## src/rtl/fork_launch.sv

```systemverilog
// Fork receive stage: accepts per-core fork contexts, pulses start, and tracks each core to halt.
// Optional statistics counters are compiled in with `define FORK_LAUNCH_STATS_EN.
module fork_launch #(
  parameter int NCORES = 4,
  parameter int CW     = 3
) (
  input  logic                 clk,
  input  logic                 rst,
  input  logic [NCORES*33-1:0] fork_cxt_in,
  input  logic [NCORES-1:0]    halt,
  output logic [NCORES-1:0]    core_ens,
  output logic [NCORES-1:0]    fork_ack,
  output logic [NCORES-1:0]    start,
  output logic [NCORES*16-1:0] start_pc,
  output logic [NCORES*16-1:0] start_ptr,
  output logic [CW-1:0]        active_cnt,
  output logic                 all_idle
`ifdef FORK_LAUNCH_STATS_EN
  ,
  output logic [15:0]          launch_cnt,
  output logic [15:0]          halt_cnt
`endif
);

  typedef enum logic [1:0] {
    IDLE = 2'd0,
    LOAD = 2'd1,
    RUN  = 2'd2,
    DONE = 2'd3
  } state_t;

  state_t            state_r     [NCORES];
  state_t            state_nxt_s [NCORES];
  logic [NCORES-1:0] accept_s;
  logic [NCORES-1:0] halt_evt_s;
  logic [CW-1:0]     cnt_nxt_s;

  // Next-state decode per core; a valid slot outside IDLE is a stale context and is dropped.
  always_comb begin
    cnt_nxt_s = {CW{1'b0}};
    for (int i = 0; i < NCORES; i++) begin
      state_nxt_s[i] = state_r[i];
      accept_s[i]    = 1'b0;
      halt_evt_s[i]  = 1'b0;
      case (state_r[i])
        IDLE: begin
          if (fork_cxt_in[i*33+32]) begin
            accept_s[i]    = 1'b1;
            state_nxt_s[i] = LOAD;
          end else begin
            state_nxt_s[i] = IDLE;
          end
        end
        LOAD: state_nxt_s[i] = RUN;
        RUN: begin
          if (halt[i]) begin
            halt_evt_s[i]  = 1'b1;
            state_nxt_s[i] = DONE;
          end else begin
            state_nxt_s[i] = RUN;
          end
        end
        DONE:    state_nxt_s[i] = IDLE;
        default: state_nxt_s[i] = IDLE;
      endcase
      if (state_nxt_s[i] != IDLE) begin
        cnt_nxt_s = cnt_nxt_s + CW'(1);
      end else begin
        cnt_nxt_s = cnt_nxt_s;
      end
    end
  end

  // Core state, enables, strobes, latched contexts and occupancy count.
  always_ff @(posedge clk or posedge rst) begin
    if (rst) begin
      for (int i = 0; i < NCORES; i++) begin
        state_r[i] <= IDLE;
      end
      core_ens   <= {NCORES{1'b0}};
      fork_ack   <= {NCORES{1'b0}};
      start      <= {NCORES{1'b0}};
      start_pc   <= {(NCORES*16){1'b0}};
      start_ptr  <= {(NCORES*16){1'b0}};
      active_cnt <= {CW{1'b0}};
      all_idle   <= 1'b1;
    end else begin
      for (int i = 0; i < NCORES; i++) begin
        state_r[i]  <= state_nxt_s[i];
        core_ens[i] <= (state_nxt_s[i] != IDLE);
        fork_ack[i] <= accept_s[i];
        start[i]    <= accept_s[i];
        if (accept_s[i]) begin
          start_pc[i*16 +: 16]  <= fork_cxt_in[i*33 +: 16];
          start_ptr[i*16 +: 16] <= fork_cxt_in[i*33+16 +: 16];
        end
      end
      active_cnt <= cnt_nxt_s;
      all_idle   <= (cnt_nxt_s == {CW{1'b0}});
    end
  end

`ifdef FORK_LAUNCH_STATS_EN
  logic [16:0] acc_pop_s;
  logic [16:0] halt_pop_s;
  logic [16:0] launch_sum_s;
  logic [16:0] halt_sum_s;

  // Per-cycle event counts, added into the saturating statistics counters.
  always_comb begin
    acc_pop_s  = 17'd0;
    halt_pop_s = 17'd0;
    for (int i = 0; i < NCORES; i++) begin
      acc_pop_s  = acc_pop_s + 17'(accept_s[i]);
      halt_pop_s = halt_pop_s + 17'(halt_evt_s[i]);
    end
    launch_sum_s = {1'b0, launch_cnt} + acc_pop_s;
    halt_sum_s   = {1'b0, halt_cnt} + halt_pop_s;
  end

  // Statistics registers clamp at all-ones instead of wrapping.
  always_ff @(posedge clk or posedge rst) begin
    if (rst) begin
      launch_cnt <= 16'h0000;
      halt_cnt   <= 16'h0000;
    end else begin
      launch_cnt <= launch_sum_s[16] ? 16'hFFFF : launch_sum_s[15:0];
      halt_cnt   <= halt_sum_s[16] ? 16'hFFFF : halt_sum_s[15:0];
    end
  end
`endif

endmodule

```

## config.mk

```make
export PLATFORM = asap7
export DESIGN_NAME = fork_launch
export DESIGN_NICKNAME = d
export VERILOG_FILES = /design/src/rtl/fork_launch.sv
export SDC_FILE = /design/constraint.sdc
export NUM_CORES = 1
export LEC_CHECK = 0
export ABC_AREA = 1
export BUFFER_PORTS_ARGS = -buffer_cell BUFx2_ASAP7_75t_R
export CAP_MARGIN = 20
export CORE_MARGIN = 2
export CORE_UTILIZATION = 54
export CORNER = WC
export DETAILED_ROUTE_END_ITERATION = 8
export HOLD_SLACK_MARGIN = 8.0
export PLACE_DENSITY = 0.89
export SYNTH_ARGS = -nofsm -noshare
export SYNTH_HDL_FRONTEND = slang
export SYNTH_SLANG_ARGS = --single-unit
```

## constraint.sdc

```tcl
# times in ps, capacitances in fF
create_clock -name clk -period 3190 [get_ports clk]
set_input_delay 638 -clock clk [delete_from_list [all_inputs] [get_ports clk]]
set_output_delay 638 -clock clk [all_outputs]
set_load 2 [all_outputs]
```

# Word level (Yosys, flattened, before mapping)
# Index checks and enable logic that the tools add are counted.
# totals
regBits	148
# op_classes
add_sub_neg	3
eq_ne	12
muxes	24
reduce_logical	9
# ops
operator	count
$pmux 2 s4	4
$mux 1	17
$eq 2x2->1 const B	8
$add 3x1->3 const B	3
$mux 3	3
$eq 2x1->1 const B	4
$logic_not 2->1	4
$reduce_bool 2->1	4
$logic_not 3->1	1

# Logic depth before layout (Yosys ltp)
# depth
ltp_word	11
mapped_depth	6

# Worst setup path before layout
# OpenSTA, ideal clock, no wires.
# synth_timing
kind	in2reg
from	input fork_cxt_in[65]
to	register start_pc[24]
setup_time_ps	34.6
arrival_ps	788.7
required_time_ps	3155.4
setup_slack_ps	2366.7
cell_stages	4
n_path_buf	1
path_cell_list	NAND3x2 > INVx1 > BUFx3 > AO21x1
# synth_via
elab_chain_len	2
# synth_lines
element	line_no	source
from (decl)	9	input logic [NCORES*33-1:0] fork_cxt_in,
$mux 1	47	if (fork_cxt_in[i*33+32]) begin
$mux 1	45	case (state_r[i])
to (signal assigned)	83	start_pc <= {(NCORES*16){1'b0}};
to (signal, indexed assignment)	94	start_pc[i*16 +: 16] <= fork_cxt_in[i*33 +: 16];
to (decl)	14	output logic [NCORES*16-1:0] start_pc,
# No other way between the ends.
# A chain may end at the register's enable or synchronous reset.

# Final worst setup path
# layout_timing
from	input fork_cxt_in[32]
to	register active_cnt[1]
# layout_via
elab_chain_len	10
# layout_lines
element	line_no	source
$mux 1 *	47	
$pmux 2 s4 *	45	
$reduce_bool 2->1 *	66	if (state_nxt_s[i] != IDLE) begin
$mux 1 *	66	
$add 3x1->3	67	cnt_nxt_s = cnt_nxt_s + CW'(1);
$mux 3 *	66	
$add 3x1->3	67	
$mux 3 *	66	
$add 3x1->3	67	
$mux 3 *	66	
via cnt_nxt_s[1]	36	logic [CW-1:0] cnt_nxt_s;
to (signal assigned)	85	active_cnt <= {CW{1'b0}};
to (signal assigned)	98	active_cnt <= cnt_nxt_s;
to (decl)	16	output logic [CW-1:0] active_cnt,
# The timed path passes the listed nets; every way through them passes the cells marked *.

==> flow_summary.ini <==
[pwr]
p_leak_uw = 1.16
power_density_nw_per_um2 = 1860
irDropWorstVdd_v = 0.000530
power.internal_uw = 154
power_frac_clock_pct = 16.9
pwr-share-seq_pct = 34.5
total_power_uw = 234
power_frac_comb_pct = 48.6
switching_share_pct = 33.9
p_switching_uw = 79.5

[critical_path]
cp_common_cell = NAND2x1
worstSetupEndpointType = flop
cp.required_ps = 3269
max_stage_delay_ps = 131
critPathLaunchType = input pin
worstPathCellList = BUFx2, NAND3x2, INVx2, NOR2x1, NAND2x1, NAND2x1, AOI21x1
crit_type = input pin to flop
cp_max_fo = 35
startpoint = fork_cxt_in[32]
arrival_ps = 991
slowest_stage = INVx2
r2r-start = state_r[7]

[hold_path]
min-delay-start = start_ptr[60]
worstHoldPathType = flop to flop

[floorplanning]
die-height_um = 17.1
start_util_pct = 56.3
die_w_um = 17.1
rows = 47
die_area_um2 = 293
ios = 282
core-area_um2 = 165

[logic_synthesis]
ys_types = 18
yosys_warnings = 1
synthesis.area_um2 = 92.9
synth_top_area_share_pct = 60.4
async_reset_ff_share_pct = 100
syn_inst = 622
synth_top_cells_by_area = DFFASRHQNx1 60%, AO21x1 12%, AND2x2 12%, INVx1 6.9%, BUFx2 1.7%
ys_seq_area_share_pct = 60.4
synth-seq-cells = 148
syn_avg_cell_area_um2 = 0.149
synth_top_cell_by_area = DFFASRHQNx1
ys.flop_type = DFFASRHQNx1
netlist_top_cells_count = 148 x DFFASRHQNx1, 146 x INVx1, 132 x AO21x1
yosysMostFrequentCell = DFFASRHQNx1

[run]
drv_cap = 0

[cells_and_area]
drive_gt1_share_pct = 43.8
fin_nets = 1181
area_delta_synth_final_pct = 35.3
nFillCells = 870
diodes = 0

[clock_tree]
cts_setup_buffers = 0
cts_root_buf = BUFx4
numCtsBuffers = 17
cts.sinks = 148
cts_hold_buf = 0
clock_latency_ps = 121
clock_path_buffers = 2
cts.clk_slew.worst_paths_ps = 23
cts_htree_levels = 4
cts_resized = 0
cts_tree = done

[routing]
drtIter0Drc = 236
final_antenna_net_count = 0
num_vias = 6621
wl_m4_um = 407
wl_m2_um = 705
drc_errors = 0
wirelength_mm = 2.24
wl_m3_um = 917
wl_per_cell_um = 1.95
firstDrtPassIters = 4
vias_per_cell = 5.77

[sta]
finalCritPeriodShare_pct = 28.6
max_freq_mhz = 1100
skew_ps = 6.94
tightest_slew_ps = 272
maxSlewHeadroom_pct = 15.0
rsz0062_at_grt = false
setup_tns_ps = 0
final-max-slew-violation-count = 0
period_needed_ps = 912
hold_violations = 0
setup_viol = 0

[placement]
gp_congestion = 0.573
place_hpwl_mm = 1.77
port_buffers = 281

[global_routing]
grt_start_max_net_pins = 99
grt_use_total_pct = 9.14
grt_pass1_vias = 6259
grt_first_pass_wirelength_mm = 3.42
overflow = 0

[outcome]
status = finished clean
[area by class of cell]
| class | instances | area [um2] | area share (%) |
|---|---|---|---|
| inverters | 150 | 6.66 | 5.30 |
| multi-input cells | 295 | 28.0 | 22.2 |
| repair buffers | 283 | 20.7 | 16.5 |
| clock buffers | 24 | 4.61 | 3.66 |
| flip-flops and latches | 148 | 56.1 | 44.6 |
| clock inverters | 6 | 0.481 | 0.383 |
| well taps | 94 | 2.74 | 2.18 |
| tie cells | 148 | 6.47 | 5.15 |
[power by group through the flow]
stage / Combinational, uW / Clock [uW] / Sequential (uW)
floorplan: 84.4 / 0 / 81.2
global placement: 114 / 0 / 81.5
detailed placement: 115 / 0 / 81.8
CTS: 115 / 40.0 / 80.9
global route: 120 / 41.4 / 82.0
finish: 114 / 39.6 / 80.9
[cells by family (layout without fill, tap and decap cells)]
family	after synthesis	in the layout	synth area share [%]
AO/OA/AOI/OAI	133	133	12.6
buffers and inverters	178	463	9.48
XOR/XNOR	11	11	2.01
other	1	148	0.0471
flip-flops	148	148	60.4
AND/OR/NAND/NOR	151	151	15.5
[state kept, by name (all words and copies together) (netlist names)]
name,cells
active_cnt,3
all_idle,1
core_ens,4
start,4
start_pc,64
start_ptr,64
state_r,8
[path summary, 6_finish.rpt]
kind	endpoint	slack, ps	cells after the start
max	active_cnt[1]	2278	7
min	start_ptr[60]	125	3
max reg2reg	active_cnt[1]	2671	6
min reg2reg	start_ptr[60]	125	3
max in group asynchronous	all_idle	2357	3
min in group asynchronous	start_ptr[16]	559	2
[placed cells by master (no fill, tap or decap), types with 2 or more instances in the layout]
cell type	netlist	routed
XOR2x2	4	4
INVx1	146	145
NAND2x1	3	3
NOR2x1	8	8
AND2x2	129	129
BUFx8	0	2
BUFx2	22	283
NAND3x2	4	4
DFFASRHQNx1	148	148
INVx4	0	2
INVx2	4	4
XNOR2x1	4	4
NAND2x2	6	6
AO21x1	132	132
INVx3	0	4
TIEHIx1	1	148
XOR2x1	3	3
BUFx10	0	20
[critical path, delay by kind of cell]
kind	cells	cell delay, ps
AO/OA/AOI/OAI	1	17
buffers and inverters	2	157
AND/OR/NAND/NOR	4	166
[metrics by stage]
stage | hold slack, ps | cell area (um2) | setup WS, ps | utilization [%] | instances
after global placement | 125 | 121 | 2168 | 73.1 | 1118
after CTS | 125 | 126 | 2276 | 76.1 | 1148
after floorplan | 136 | 99.3 | 1653 | - | 769
final | 125 | 126 | 2278 | 76.1 | 1148
after global routing | 128 | 126 | 2265 | 76.1 | 1148
after detailed placement | 125 | 121 | 2165 | 73.1 | 1118
[layer usage]
layer / vias to the layer above / part of all wire (%) / global-route usage (%)
M2: 3359 / 31 / 17.7
M5: 2 / 9.4 / 5.54
M3: 573 / 41 / 15.5
M4: 174 / 18 / 7.15
M1: 2513 / - / -
M7: - / 0 / 0
M6: 0 / 0 / 0
Power figures use the tool's default switching activity.
